`config.mk`:
```
export PLATFORM = ihp-sg13g2
export DESIGN_NAME = i2c_cmd_sequencer
export DESIGN_NICKNAME = d
export VERILOG_FILES = /design/src/rtl/i2c_seq_pkg.sv /design/src/rtl/i2c_busy_sync.sv /design/src/rtl/i2c_cmd_sequencer.sv
export SDC_FILE = /design/constraint.sdc
export NUM_CORES = 1
export LEC_CHECK = 0
export BUFFER_PORTS_ARGS = -buffer_cell sg13g2_buf_2
export CORE_ASPECT_RATIO = 1.75
export CORE_UTILIZATION = 25
export CTS_CLUSTER_SIZE = 5
export DETAILED_ROUTE_END_ITERATION = 12
export SLEW_MARGIN = 5
export SYNTH_ARGS = -nofsm -noshare
export SYNTH_HDL_FRONTEND = slang
export SYNTH_SLANG_ARGS = --single-unit
```
`constraint.sdc`:
```
create_clock -name clk -period 1.6 [get_ports clk]
set_clock_uncertainty 0.15 [all_clocks]
set_input_delay 0.4 -clock clk [delete_from_list [all_inputs] [get_ports clk]]
set_output_delay 0.4 -clock clk [all_outputs]
set_load 0.1 [all_outputs]
```
`src/rtl/i2c_seq_pkg.sv`:
```
// ============================================================================
// Module   : i2c_seq_pkg
// Brief    : Shared table-entry layout and FSM encoding for i2c_cmd_sequencer.
// Revision : 1.0 - initial release
// ============================================================================
`default_nettype none

package i2c_seq_pkg;

    localparam int ENT_W        = 33;
    localparam int ENT_ADDR_MSB = 32;
    localparam int ENT_ADDR_LSB = 26;
    localparam int ENT_REG_MSB  = 25;
    localparam int ENT_REG_LSB  = 18;
    localparam int ENT_RW       = 17;
    localparam int ENT_LEN      = 16;
    localparam int ENT_DIN_MSB  = 15;
    localparam int ENT_DIN_LSB  = 0;

    localparam logic [2:0] ST_IDLE    = 3'd0;
    localparam logic [2:0] ST_LOAD    = 3'd1;
    localparam logic [2:0] ST_ISSUE   = 3'd2;
    localparam logic [2:0] ST_WAIT_LO = 3'd3;
    localparam logic [2:0] ST_GAP     = 3'd4;
    localparam logic [2:0] ST_FINISH  = 3'd5;

    typedef struct packed {
        logic [6:0]  addr;
        logic [7:0]  regaddr;
        logic        rw;
        logic        len;
        logic [15:0] din;
    } entry_t;

    function automatic entry_t unpack_entry(input logic [ENT_W-1:0] raw);
        entry_t e;
        e.addr    = raw[ENT_ADDR_MSB:ENT_ADDR_LSB];
        e.regaddr = raw[ENT_REG_MSB:ENT_REG_LSB];
        e.rw      = raw[ENT_RW];
        e.len     = raw[ENT_LEN];
        e.din     = raw[ENT_DIN_MSB:ENT_DIN_LSB];
        return e;
    endfunction

endpackage

`default_nettype wire

```
`src/rtl/i2c_busy_sync.sv`:
```
// ============================================================================
// Module   : i2c_busy_sync
// Brief    : Two-flop synchronizer for the controller busy flag.
// Revision : 1.0 - initial release
// ============================================================================
`default_nettype none

module i2c_busy_sync (
    input  logic clk,
    input  logic rst,
    input  logic i_async,
    output logic o_sync
);

    logic [1:0] stage_q;
    logic [1:0] stage_d;

    always_comb begin
        stage_d = {stage_q[0], i_async};
    end

    always_ff @(posedge clk) begin
        if (rst) begin
            stage_q <= 2'b00;
        end else begin
            stage_q <= stage_d;
        end
    end

    assign o_sync = stage_q[1];

endmodule

`default_nettype wire

```
`src/rtl/i2c_cmd_sequencer.sv`:
```
// ============================================================================
// Module   : i2c_cmd_sequencer
// Brief    : Replays a host-written table of I2C transactions into i2c_controller.
// Options  : I2C_SEQ_READBACK_EN builds the ctl_dout capture / rd_* outputs.
// Revision : 1.0 - initial release
// ============================================================================
`default_nettype none

module i2c_cmd_sequencer
    import i2c_seq_pkg::*;
#(
    parameter int DEPTH          = 16,
    parameter int GAP_CYCLES     = 64,
    parameter int TIMEOUT_CYCLES = 65535,
    localparam int IW            = $clog2(DEPTH)
) (
    input  logic              clk,
    input  logic              rst,
    input  logic              tbl_we,
    input  logic [IW-1:0]     tbl_waddr,
    input  logic [ENT_W-1:0]  tbl_wdata,
    input  logic [IW:0]       cmd_count,
    input  logic              start,
    output logic              ctl_en,
    output logic [6:0]        ctl_addr,
    output logic [7:0]        ctl_reg,
    output logic              ctl_rw,
    output logic              ctl_len,
    output logic [15:0]       ctl_din,
    input  logic              ctl_busy,
    input  logic [15:0]       ctl_dout,
    output logic              rd_valid,
    output logic [15:0]       rd_data,
    output logic [IW-1:0]     rd_index,
    output logic              running,
    output logic              done,
    output logic              error
);

    localparam int GW = $clog2(GAP_CYCLES + 1);
    localparam int TW = $clog2(TIMEOUT_CYCLES + 1);

    localparam logic [IW:0]   c_depth    = (IW+1)'(DEPTH);
    localparam logic [IW:0]   c_idx_one  = (IW+1)'(1);
    localparam logic [GW-1:0] c_gap_last = GW'(GAP_CYCLES - 1);
    localparam logic [GW-1:0] c_gap_one  = GW'(1);
    localparam logic [TW-1:0] c_tmo_max  = TW'(TIMEOUT_CYCLES);
    localparam logic [TW-1:0] c_tmo_one  = TW'(1);

    logic [ENT_W-1:0] tbl_mem [DEPTH];

    logic [2:0]    state_q,   state_d;
    logic [IW-1:0] idx_q,     idx_d;
    logic [IW:0]   cnt_q,     cnt_d;
    logic [GW-1:0] gap_q,     gap_d;
    logic [TW-1:0] tmo_q,     tmo_d;
    logic          ctl_en_q,  ctl_en_d;
    logic [6:0]    ctl_addr_q, ctl_addr_d;
    logic [7:0]    ctl_reg_q, ctl_reg_d;
    logic          ctl_len_q, ctl_len_d;
    logic [15:0]   ctl_din_q, ctl_din_d;
    logic          running_q, running_d;
    logic          done_q,    done_d;
    logic          error_q,   error_d;

    logic          w_busy_s;
    entry_t        w_entry;
    logic [IW:0]   w_cnt_clamp;
    logic [IW:0]   w_idx_inc;
    logic [TW-1:0] w_tmo_inc;
    logic          w_load;
    logic          w_wait_done;

    i2c_busy_sync u_busy_sync (
        .clk     (clk),
        .rst     (rst),
        .i_async (ctl_busy),
        .o_sync  (w_busy_s)
    );

    // Host writes land only while idle; a write racing an accepted start is dropped.
    always_ff @(posedge clk) begin
        if (tbl_we && !running_q && !start) begin
            tbl_mem[tbl_waddr] <= tbl_wdata;
        end
    end

    assign w_entry     = unpack_entry(tbl_mem[idx_q]);
    assign w_cnt_clamp = (cmd_count > c_depth) ? c_depth : cmd_count;
    assign w_idx_inc   = {1'b0, idx_q} + c_idx_one;
    assign w_tmo_inc   = (tmo_q == c_tmo_max) ? tmo_q : (tmo_q + c_tmo_one);
    assign w_load      = (state_q == ST_LOAD);
    assign w_wait_done = (state_q == ST_WAIT_LO) && !w_busy_s;

    always_comb begin
        state_d    = state_q;
        idx_d      = idx_q;
        cnt_d      = cnt_q;
        gap_d      = gap_q;
        tmo_d      = tmo_q;
        ctl_en_d   = ctl_en_q;
        ctl_addr_d = ctl_addr_q;
        ctl_reg_d  = ctl_reg_q;
        ctl_len_d  = ctl_len_q;
        ctl_din_d  = ctl_din_q;
        running_d  = running_q;
        done_d     = 1'b0;
        error_d    = error_q;

        case (state_q)
            ST_IDLE: begin
                if (start) begin
                    cnt_d     = w_cnt_clamp;
                    idx_d     = '0;
                    error_d   = 1'b0;
                    running_d = 1'b1;
                    state_d   = (w_cnt_clamp == '0) ? ST_FINISH : ST_LOAD;
                end
            end

            ST_LOAD: begin
                ctl_addr_d = w_entry.addr;
                ctl_reg_d  = w_entry.regaddr;
                ctl_len_d  = w_entry.len;
                ctl_din_d  = w_entry.din;
                ctl_en_d   = 1'b1;
                tmo_d      = '0;
                state_d    = ST_ISSUE;
            end

            ST_ISSUE: begin
                if (w_busy_s) begin
                    ctl_en_d = 1'b0;
                    state_d  = ST_WAIT_LO;
                end else if (w_tmo_inc == c_tmo_max) begin
                    // Controller never acknowledged: abandon the rest of the script.
                    ctl_en_d = 1'b0;
                    error_d  = 1'b1;
                    state_d  = ST_FINISH;
                end else begin
                    tmo_d = w_tmo_inc;
                end
            end

            ST_WAIT_LO: begin
                if (!w_busy_s) begin
                    gap_d   = '0;
                    state_d = ST_GAP;
                end
            end

            ST_GAP: begin
                if (gap_q >= c_gap_last) begin
                    if (w_idx_inc == cnt_q) begin
                        state_d = ST_FINISH;
                    end else begin
                        idx_d   = w_idx_inc[IW-1:0];
                        state_d = ST_LOAD;
                    end
                end else begin
                    gap_d = gap_q + c_gap_one;
                end
            end

            ST_FINISH: begin
                done_d    = 1'b1;
                running_d = 1'b0;
                state_d   = ST_IDLE;
            end

            default: begin
                ctl_en_d  = 1'b0;
                running_d = 1'b0;
                state_d   = ST_IDLE;
            end
        endcase
    end

    always_ff @(posedge clk) begin
        if (rst) begin
            state_q    <= ST_IDLE;
            idx_q      <= '0;
            cnt_q      <= '0;
            gap_q      <= '0;
            tmo_q      <= '0;
            ctl_en_q   <= 1'b0;
            ctl_addr_q <= '0;
            ctl_reg_q  <= '0;
            ctl_len_q  <= 1'b0;
            ctl_din_q  <= '0;
            running_q  <= 1'b0;
            done_q     <= 1'b0;
            error_q    <= 1'b0;
        end else begin
            state_q    <= state_d;
            idx_q      <= idx_d;
            cnt_q      <= cnt_d;
            gap_q      <= gap_d;
            tmo_q      <= tmo_d;
            ctl_en_q   <= ctl_en_d;
            ctl_addr_q <= ctl_addr_d;
            ctl_reg_q  <= ctl_reg_d;
            ctl_len_q  <= ctl_len_d;
            ctl_din_q  <= ctl_din_d;
            running_q  <= running_d;
            done_q     <= done_d;
            error_q    <= error_d;
        end
    end

    assign ctl_en   = ctl_en_q;
    assign ctl_addr = ctl_addr_q;
    assign ctl_reg  = ctl_reg_q;
    assign ctl_len  = ctl_len_q;
    assign ctl_din  = ctl_din_q;
    assign running  = running_q;
    assign done     = done_q;
    assign error    = error_q;

`ifdef I2C_SEQ_READBACK_EN
    logic          ctl_rw_q,   ctl_rw_d;
    logic          rd_valid_q, rd_valid_d;
    logic [15:0]   rd_data_q,  rd_data_d;
    logic [IW-1:0] rd_index_q, rd_index_d;

    always_comb begin
        ctl_rw_d   = ctl_rw_q;
        rd_valid_d = 1'b0;
        rd_data_d  = rd_data_q;
        rd_index_d = rd_index_q;
        if (w_load) begin
            ctl_rw_d = w_entry.rw;
        end
        if (w_wait_done && ctl_rw_q) begin
            rd_valid_d = 1'b1;
            rd_data_d  = ctl_dout;
            rd_index_d = idx_q;
        end
    end

    always_ff @(posedge clk) begin
        if (rst) begin
            ctl_rw_q   <= 1'b0;
            rd_valid_q <= 1'b0;
            rd_data_q  <= '0;
            rd_index_q <= '0;
        end else begin
            ctl_rw_q   <= ctl_rw_d;
            rd_valid_q <= rd_valid_d;
            rd_data_q  <= rd_data_d;
            rd_index_q <= rd_index_d;
        end
    end

    assign ctl_rw   = ctl_rw_q;
    assign rd_valid = rd_valid_q;
    assign rd_data  = rd_data_q;
    assign rd_index = rd_index_q;
`else
    logic w_unused_rb;

    // Write-only build: the stored rw bit and ctl_dout have no consumer.
    assign w_unused_rb = ^{ctl_dout, w_entry.rw, w_wait_done};
    assign ctl_rw      = 1'b0;
    assign rd_valid    = 1'b0;
    assign rd_data     = '0;
    assign rd_index    = '0;
`endif

endmodule

`default_nettype wire

```
### After elaboration in Yosys (flattened, before gate mapping)

Memory sizes are Yosys's and may differ from the RTL's. A register that Yosys moved wholly into a read port is not among the register bits.
Cells that the tools add are included.

* bits in registers: 41
* bits in writable memories: 528
* input bits: 63
* output and inout bits: 58
* memories: 1

* add/sub/neg operators: 3
* magnitude comparators: 2
* eq/ne operators: 17
* muxes and demuxes: 32
* bitwise logic cells: 2
* reductions and logical operators: 20

Memory list
* tbl_mem: depth 16, bits a word 33, read ports 1, clocked after Yosys merged registers in 1, write ports 1, line i2c_cmd_sequencer.sv:50 `logic [ENT_W-1:0] tbl_mem [DEPTH];`

Operators by type and width (number)
* 16-bit two-way mux: 3
* 16-bit == test, second input constant: 2
* 16-bit case mux with 2 select lines: 1
* 3-bit two-way mux: 7
* 16-bit by 1-bit adder with 16-bit output, second input constant: 1
* 2-bit != test, second input constant: 8
* 3-bit case mux with 5 select lines: 1
* 7-bit two-way mux: 2
* 7-bit case mux with 2 select lines: 1
* 4-bit two-way mux: 3
* 4-bit AND reduction: 3
* 1-bit two-way mux: 9
* 4-bit case mux with 2 select lines: 1
* 2-bit nonzero test: 4
* 4-bit OR reduction: 2
* 7-bit by 1-bit adder with 7-bit output, second input constant: 1
* 7-bit by 6-bit greater-or-equal comparator with 1-bit output, second input constant: 1
* 3-bit by 2-bit == test with 1-bit output, second input constant: 2
* 3-bit == test, second input constant: 2
* 2-bit AND reduction: 3
* 3-bit AND reduction: 2
* 4-bit by 1-bit adder with 5-bit output, second input constant: 1
* 5-bit == test: 1
* 5-bit greater-than comparator, second input constant: 1
* 10 further kinds: 14

### Logic depth before layout (Yosys ltp)

Gate-level depths: netlist of run 1.

* depth in word-level cells: 6
* gate-level depth with buffers: 10
* depth with buffers taken out: 6

### Modules after synthesis

Synthesis of run 1 repeated with hierarchy kept, for this count alone.

* cell total of the unflattened synthesis: 1875
* area total of the unflattened synthesis: 49442.2 sq um

By module, submodules not included
* i2c_cmd_sequencer: times used 1, cells each 1870, area an instance 49318.9 sq um
* i2c_busy_sync: times used 1, cells each 5, area an instance 123.4 sq um

### Least setup slack after synthesis of run 1

Ideal clock, no wire load.

* path type: reg-to-reg
* start point: register running_q, in the netlist running
* end point: memory tbl_mem[8][22]
* setup time: 118 ps
* arrival: 1363 ps
* setup slack: -30 ps
* cell stages (with the launch flop): 9
* buffers on the path: 3
* clock period less this slack: 1630 ps
* path through: dfrbpq_1 > nor3_1 > nor2b_1 > and2_1 > buf_1 > nand2_1 > buf_2 > buf_2 > mux2_1

* word-level cells in the longest chain between the ends: 5

Ends and longest elaborated chain
* start, declared: line i2c_cmd_sequencer.sv:62 `logic running_q, running_d;`
* start signal, assigned: line i2c_cmd_sequencer.sv:205 `running_q <= running_d;`
* 1-bit logical NOT: line i2c_cmd_sequencer.sv:83 `if (tbl_we && !running_q && !start) begin`
* 1-bit logical AND (2 in a row): line i2c_cmd_sequencer.sv:83
* 1-bit two-way mux: line i2c_cmd_sequencer.sv:83
* 1-bit two-way mux (not written as such): line i2c_cmd_sequencer.sv:84 `tbl_mem[tbl_waddr] <= tbl_wdata;`
* end, declared: line i2c_cmd_sequencer.sv:50

No other way between the ends.

### Final worst setup path of run 1

* start point: register running_q, in the netlist running
* end point: memory tbl_mem[2][5]

Same word-level chain as after synthesis.

==> flow_summary.yaml, run 1 <==
worst_setup_path:
  cpLargestDelayFamily: "buffers and inverters"
  critPathCaptureType: "register"
  crit_chain: "nor3_2 -> buf_2 -> nor2b_2 -> nor2b_2 -> buf_1 -> nand2_2 -> buf_8 -> buf_8 -> buf_16 -> mux2_1"
  crit_arrival_ns: 1.78
  max_stage_delay_ns: 0.19
  crit_type: "reg2reg"
  worstSetupStartpointType: "register"
  path_buf_inv: 5
  cp_max_fo: 8
  crit_required_ns: 1.73
  critPathSlowestCell: "dfrbpq_2"
pwr:
  leakage_nw: 8620
  total_power_w: 0.0540
  ir_worst_vdd_uv: 11800
  power_density_nw_per_um2: 811
timing:
  drv_fanout: 1
  layout_setup_ws_ns: -0.0567
  timing.hold.ws_ns: 0.0749
  max_freq_mhz: 604
  finalHoldViolations: 0
  period_needed_ns: 1.66
  slew-limit-headroom_pct: 88.4
  period_share_pct: 104
  final_max_slew_viol_count: 0
  tightest_slew_ns: 0.291
  rsz0062_at_grt: "true"
  setup_viol_count_final: 21
synth:
  yosysSeqAreaShare_pct: 58.4
  synthTopCellsByArea: "dfrbpq_1 (58%), mux2_1 (19%), mux4_1 (12%)"
  netlist.area_leader.share_pct: 58.4
  synthFlopType: "dfrbpq_1"
  yosysTopAreaCell: "dfrbpq_1"
  syn_area_per_cell_sq_um: 26.8
  synth_comb_area_leader: "multiplexers"
  synth_warnings: 1
  synth-simple-area-share_pct: 3.20
  syn_inst: 1831
  synth.area.mux_share_pct: 31.4
  synth_compound_area_share_pct: 2.10
  synth_xor_area_share_pct: 0.0887
  netlist_area_sq_um: 49100
  ys_types: 38
  ys_ff_latch: 585
global_route:
  grt_max_degree: 17
  grt_first_pass_wirelength_um: 144000
  grt_antenna_before_repair: 1
  grt_usage_pct: 5.56
  gr-total-overflow: 0
  grt_pass1_vias: 17602
finish:
  largest_reg_flops: 512
  area_delta_synth_final_pct: 35.7
  nets: 2865
  regMostFlops: "tbl_mem"
  antenna_cells: 0
  drive_gt1_share_pct: 17.7
  final_util_pct: 34.2
routing:
  postRouteWirelength_um: 99300
  ant_nets: 0
  dr.pass1.iters: 5
  wl_metal2_um: 58300
  viasPerCell: 5.80
  routedWlPerCell_um: 35.3
  vias: 16323
  wl_metal3_um: 40000
  drt_iter0_drc: 785
  route.detailed.drc: 0
  wl_metal4_um: 1030
clock_network:
  ctsHtreeMaxLevel: 5
  cts-root-buf: "buf_16"
  cts_tree: "done"
  clockBufferDepth: 4
  clkTransAtPathRegs_ns: 0.02
  cts_inserted_buffers: 166
  clock_latency_ns: 0.39
  cts.sinks: 585
floorplanning:
  core_sq_um: 195000
  die_height_um: 621
  tapCellCount: 0
  num_io_pins: 121
  start_util_pct: 25.2
  rows: 154
  dieWidth_um: 370
  die_area_sq_um: 230000
placement:
  dp_hpwl_um: 74400
  port_buffers: 81
  globalplace.congestion: 0.462
status:
  violations: "max-fanout violations, negative setup slack"
  status: "finished with violations"
hold_path:
  hold_class: "in2reg"
flow_run:
  maxCapViolations: 0
[placed cells by master (no fill, tap or decap), types with 13 or more instances in the layout]
cell,n
buf_16,228
a22oi_1,38
mux4_1,160
buf_2,125
o21ai_1,19
inv_1,53
tiehi,585
nand3_1,23
nor2_1,26
buf_8,87
a21oi_1,29
buf_1,140
tielo,22
buf_4,28
mux2_1,515
nand2_1,37
nor3_1,13
dfrbpq_1,583
[power by group]
| part | switching (W) | total, W | internal [W] |
|---|---|---|---|
| sequential | 0.00120 | 0.0256 | 0.0244 |
| clock | 0.00596 | 0.0220 | 0.0161 |
| combinational | 0.00274 | 0.00635 | 0.00362 |
[cell usage after synthesis (all sizes together), types with 9 or more instances]
library cell	count
dfrbpq	585
mux2	515
buf	239
mux4	160
inv	53
nand2	46
a22oi	38
a21oi	33
nor2	27
nand3	23
nor3	21
o21ai	19
nor2b	12
and2	9
nand2b	9
[worst min-delay path, stage by stage]
cell and delay, ns:
buf_2 0.06, nand3b_1 0.05, a21oi_1 0.06
[through the flow]
stage	cell area (sq um)	TNS [ns]	std cells	setup WS [ns]
after global routing	66600	-29.58	2814	-0.176
final	66600	-0.540	2814	-0.0567
after global placement	56500	-240.85	2592	-0.577
after floorplan	53500	0	2436	0.0314
after CTS	64700	-1.07	2782	-0.0562
after detailed placement	56500	-222.61	2593	-0.547
[worst paths after layout]
path,from,end,slack (ns),depth (start not counted)
min,cmd_count[3],cnt_q[3],0.07,3
max,running,tbl_mem[2][5],-0.06,10
max reg2reg,running,tbl_mem[2][5],-0.06,10
min reg2reg,u_busy_sync.stage_q[0],u_busy_sync.stage_q[1],0.11,1
[kinds of logic after synthesis]
group | count (synthesis)
AO/OA/AOI/OAI | 99
buffers and inverters | 292
other | 2
flip-flops | 585
multiplexers | 675
XOR/XNOR | 3
AND/OR/NAND/NOR | 175
[routing by layer]
layer	up-vias	share of wire [%]	GRT usage, %
Metal5	-	0.034	0
Metal3	152	40	8.10
Metal4	4	1.0	0.0507
Metal1	8672	-	-
Metal2	7495	59	14.7
[area by class of cell]
cell class | instances | area (sq um)
Fill cell | 11765 | 128000
Sequential cell | 585 | 28700
Multi-Input combinational cell | 952 | 18200
Clock buffer | 180 | 8050
Timing Repair Buffer | 437 | 7050
Tie cell | 607 | 4410
Inverter | 53 | 288
[repair_timing]
action,in CTS,in global routing
resized for setup,15,151
hold buffers,4,5
pin swaps,3,10
endpoints found under the setup margin,510,424
endpoints found under the hold margin,10,5
setup buffers,5,32
No activity file was read; power rests on OpenSTA's default activity.
==> run 2: changes to the inputs <==
- SKIP_CTS_REPAIR_TIMING: default -> 1
==> run 2 against run 1 <==
  * Critical path depth is 1 lower
  * The flow still finishes with violations (max-fanout violations, negative setup slack)
  * Combinational power is 0.6% lower
  * Clock-buffer cell count stayed put
  * Maximum frequency is 1.3% lower
  * Critical path type unchanged
  * Worst setup slack worse by 0.022 ns
  * Non-clock buffer count is 16 lower
  * Final area is 1.4% lower
==> flow_summary.yaml, run 2 (synthesized netlist as in run 1, its figures left out) <==
status:
  status: "finished with violations"
  violations: "max-fanout violations, negative setup slack"
finish:
  layout_common_cells: "tiehi (585), dfrbpq_1 (583), mux2_1 (515)"
  final_common_cell: "tiehi"
  largest_reg_flops: 512
  nets: 2849
  fin_cells: 2798
  drive_gt1_share_pct: 17.1
  area_delta_synth_final_pct: 33.8
  antenna_cells: 0
  regMostFlops: "tbl_mem"
  n_fill_cell: 11849
routing:
  drt_iter0_drc: 783
  viasPerCell: 5.80
  postRouteWirelength_um: 98700
  route.detailed.drc: 0
  ant_nets: 0
  dr.pass1.iters: 4
  vias: 16232
  routedWlPerCell_um: 35.3
timing:
  layout_setup_ws_ns: -0.0788
  final_max_slew_viol_count: 0
  rsz0062_at_grt: "true"
  setup_viol_count_final: 46
  drv_fanout: 1
  period_needed_ns: 1.68
  max_freq_mhz: 596
  period_share_pct: 105
  finalHoldViolations: 0
  slew-limit-headroom_pct: 88.5
  tightest_slew_ns: 0.287
worst_setup_path:
  path_buf_inv: 4
  worstSetupStartpointType: "register"
  crit_required_ns: 1.73
  crit_arrival_ns: 1.81
  critPathCaptureType: "register"
  cp_max_fo: 7
  critPathSlowestCell: "dfrbpq_2"
  crit_type: "reg2reg"
  cpLargestDelayFamily: "simple AND/OR/NAND/NOR gates"
  max_stage_delay_ns: 0.19
  crit_chain: "nor3_2 -> buf_2 -> nor2b_2 -> nor2b_2 -> nand3_1 -> buf_8 -> buf_2 -> buf_8 -> mux2_1"
floorplanning:
  tapCellCount: 0
  dieWidth_um: 370
  num_io_pins: 121
  die_area_sq_um: 230000
  start_util_pct: 25.2
  die_height_um: 621
  rows: 154
  core_sq_um: 195000
pwr:
  ir_worst_vdd_uv: 10100
  total_power_w: 0.0540
  power_density_nw_per_um2: 822
  leakage_nw: 8640
placement:
  globalplace.congestion: 0.462
  dp_hpwl_um: 74400
  port_buffers: 81
  place_ws_ns: -0.547
  dp_cells: 2593
clock_network:
  clkTransAtPathRegs_ns: 0.02
  ctsHtreeMaxLevel: 5
  cts_inserted_buffers: 166
  clockBufferDepth: 4
  cts_tree: "done"
  clock_latency_ns: 0.39
  cts.sinks: 585
  cts-root-buf: "buf_16"
global_route:
  gr-total-overflow: 0
  grt_first_pass_wirelength_um: 144000
  grt_usage_pct: 5.55
  grt_antenna_before_repair: 0
  grt_max_degree: 17
  grt_pass1_vias: 17556
hold_path:
  hold_class: "in2reg"
flow_run:
  maxCapViolations: 0
## run 2: cell count changes in the layout (fill, tap and decap cells not counted)
cell	change
buf_1	+3
buf_16	-19
buf_4	+11
buf_8	-8
dlygate4sd3_1	-3
nand2_1	+2
nand2_2	-2
nor3_1	+1
nor3_2	-1
## run 2: where the power goes
part | total (W) | switching, W | internal, W
registers | 0.0256 | 0.00120 | 0.0244
clock network | 0.0220 | 0.00595 | 0.0161
logic | 0.00631 | 0.00272 | 0.00359
## run 2: final timing paths
| path | slack (ns) | cells past startpoint | from | to |
|---|---|---|---|---|
| max | -0.08 | 9 | running | tbl_mem[3][24] |
| max reg2reg | -0.08 | 9 | running | tbl_mem[3][24] |
| min | 0.08 | 3 | cmd_count[3] | cnt_q[3] |
| min reg2reg | 0.11 | 1 | u_busy_sync.stage_q[0] | u_busy_sync.stage_q[1] |
## run 2: layout make-up
class	count	area [sq um]	area share, %
Timing Repair Buffer	421	6130	9.33
Tie cell	607	4410	6.71
Clock buffer	180	8050	12.3
Sequential cell	585	28700	43.6
Inverter	53	288	0.439
Multi-Input combinational cell	952	18200	27.6
## run 2: worst reg2reg max path, stage by stage, from the launching register on
cell and delay [ns]:
dfrbpq_2 0.19, nor3_2 0.17, buf_2 0.13, nor2b_2 0.11
nor2b_2 0.16, nand3_1 0.19, buf_8 0.16, buf_2 0.10
buf_8 0.08, mux2_1 0.12
## run 2: per-layer routing
layer | vias up | GRT usage (%) | wire [um]
Metal1 | 8634 | - | -
Metal2 | 7443 | 14.7 | 57700
Metal3 | 155 | 8.10 | 39900
Metal4 | 0 | 0.0398 | 1040
Metal5 | - | 0 | 0
## run 2: through the flow
| stage | setup TNS [ns] | utilization [%] | hold slack [ns] | area, sq um |
|---|---|---|---|---|
| floorplan | 0 | - | 0.0964 | 53500 |
| global placement | -240.85 | 29.0 | 0.0990 | 56500 |
| detailed placement | -222.61 | 29.0 | 0.106 | 56500 |
| CTS | -67.80 | 33.2 | -0.0382 | 64600 |
| global route | -24.27 | 33.7 | 0.00124 | 65700 |
| finish | -0.748 | 33.7 | 0.0759 | 65700 |
==> run 3: changes to the inputs <==
- RECOVER_POWER: default -> 50
==> run 3 against run 2 <==
  * The run still ends with max-fanout violations, negative setup slack unresolved
  * Combinational power about the same
  * Wire length about the same
  * Sequential power about the same
  * Critical path type unchanged
  * Largest cell class unchanged
==> flow_summary.yaml, run 3 (synthesized netlist as in run 1, its figures left out) <==
worst_setup_path:
  critPathCaptureType: "register"
  crit_type: "reg2reg"
  max_stage_delay_ns: 0.19
  path_buf_inv: 4
  crit_arrival_ns: 1.81
  crit_required_ns: 1.73
  crit_chain: "nor3_2 -> buf_2 -> nor2b_2 -> nor2b_2 -> nand3_1 -> buf_8 -> buf_2 -> buf_8 -> mux2_1"
  cp_max_fo: 7
  worstSetupStartpointType: "register"
  cpLargestDelayFamily: "simple AND/OR/NAND/NOR gates"
  critPathSlowestCell: "dfrbpq_2"
routing:
  ant_nets: 0
  viasPerCell: 5.81
  drt_iter0_drc: 735
  dr.pass1.iters: 5
  route.detailed.drc: 0
  routedWlPerCell_um: 35.3
  vias: 16249
  postRouteWirelength_um: 98700
pwr:
  sw_frac_of_total_pct: 18.3
  total_power_w: 0.0540
  power_density_nw_per_um2: 822
  pwr-share-clk_pct: 40.8
  sequentialPowerShare_pct: 47.5
  power.switching_w: 0.00987
  power_frac_comb_pct: 11.7
  p_int_w: 0.0441
  leakage_nw: 8640
  ir_worst_vdd_uv: 10100
status:
  violations: "max-fanout violations, negative setup slack"
  status: "finished with violations"
timing:
  tightest_slew_ns: 0.283
  finalHoldViolations: 0
  layout_setup_ws_ns: -0.0739
  final_max_slew_viol_count: 0
  drv_fanout: 1
  max_freq_mhz: 597
  setup_viol_count_final: 35
  rsz0062_at_grt: "true"
  period_needed_ns: 1.67
  period_share_pct: 105
  slew-limit-headroom_pct: 88.7
  finalSetupTns_ns: -0.578
floorplanning:
  die_area_sq_um: 230000
  rows: 154
  core_sq_um: 195000
  die_height_um: 621
  dieWidth_um: 370
  num_io_pins: 121
  tapCellCount: 0
  start_util_pct: 25.2
placement:
  port_buffers: 81
  dp_hpwl_um: 74400
  globalplace.congestion: 0.462
finish:
  drive_gt1_share_pct: 17.1
  nets: 2849
  largest_reg_flops: 512
  layout_common_cells: "tiehi (585), dfrbpq_1 (583), mux2_1 (515)"
  regMostFlops: "tbl_mem"
  final_common_cell: "tiehi"
  antenna_cells: 0
  area_delta_synth_final_pct: 33.8
global_route:
  grt_first_pass_wirelength_um: 144000
  gr-total-overflow: 0
  grt_pass1_vias: 17556
  grt_max_degree: 17
  grt_usage_pct: 5.55
  grt_antenna_before_repair: 0
flow_run:
  maxCapViolations: 0
clock_network:
  clock_latency_ns: 0.39
  clockBufferDepth: 4
  cts_tree: "done"
  cts_inserted_buffers: 166
  cts.sinks: 585
  cts-root-buf: "buf_16"
  clkTransAtPathRegs_ns: 0.02
  ctsHtreeMaxLevel: 5
hold_path:
  hold_class: "in2reg"
-- run 3: cell count changes in the layout (fill, tap and decap cells not counted) --
cell   delta
buf_1     +1
buf_2     -1
-- run 3: path summary, 6_finish.rpt --
path                                             start                     end  slack, ns  cells past startpoint
worst min-delay path                      cmd_count[3]                cnt_q[3]       0.08                      3
worst max-delay path                           running          tbl_mem[3][24]      -0.07                      9
worst min register to register  u_busy_sync.stage_q[0]  u_busy_sync.stage_q[1]       0.11                      1
worst max register to register                 running          tbl_mem[3][24]      -0.07                      9
-- run 3: final cells by class --
| cell class | instances | area, sq um |
|---|---|---|
| repair buffers | 421 | 6130 |
| clock buffers | 180 | 8050 |
| inverters | 53 | 288 |
| flip-flops and latches | 585 | 28700 |
| tie cells | 607 | 4410 |
| multi-input cells | 952 | 18200 |
| fillers | 11848 | 129000 |
-- run 3: through the flow --
step	instances	hold WS, ns	cell area (sq um)	util [%]	setup WS (ns)
after detailed placement	2593	0.106	56500	29.0	-0.547
final	2798	0.0758	65700	33.7	-0.0739
after floorplan	2436	0.0964	53500	-	0.0314
after global routing	2798	0.00124	65700	33.7	-0.191
after CTS	2773	-0.0382	64600	33.2	-0.286
after global placement	2592	0.0990	56500	29.0	-0.577
-- run 3: power by group through the flow --
stage          logic, W  registers (W)  clock network [W]
6_report        0.00631         0.0256             0.0220
5_1_grt         0.00682         0.0259             0.0228
4_1_cts         0.00626         0.0257             0.0222
3_5_place_dp    0.00620         0.0258                  0
3_3_place_gp    0.00612         0.0257                  0
2_1_floorplan   0.00452         0.0258                  0
-- run 3: worst reg2reg max path, stage delays in order (launching register included) --
cell and delay (ns):
dfrbpq_2 0.19, nor3_2 0.16, buf_2 0.13, nor2b_2 0.11, nor2b_2 0.16, nand3_1 0.19, buf_8 0.16, buf_2 0.10
buf_8 0.08, mux2_1 0.12
-- run 3: metal layers --
metal	global-route usage [%]	up-vias	routed length, um
Metal2	14.7	7457	57700
Metal4	0.0398	0	1060
Metal1	-	8634	-
Metal3	8.10	158	39900
Metal5	0	-	0
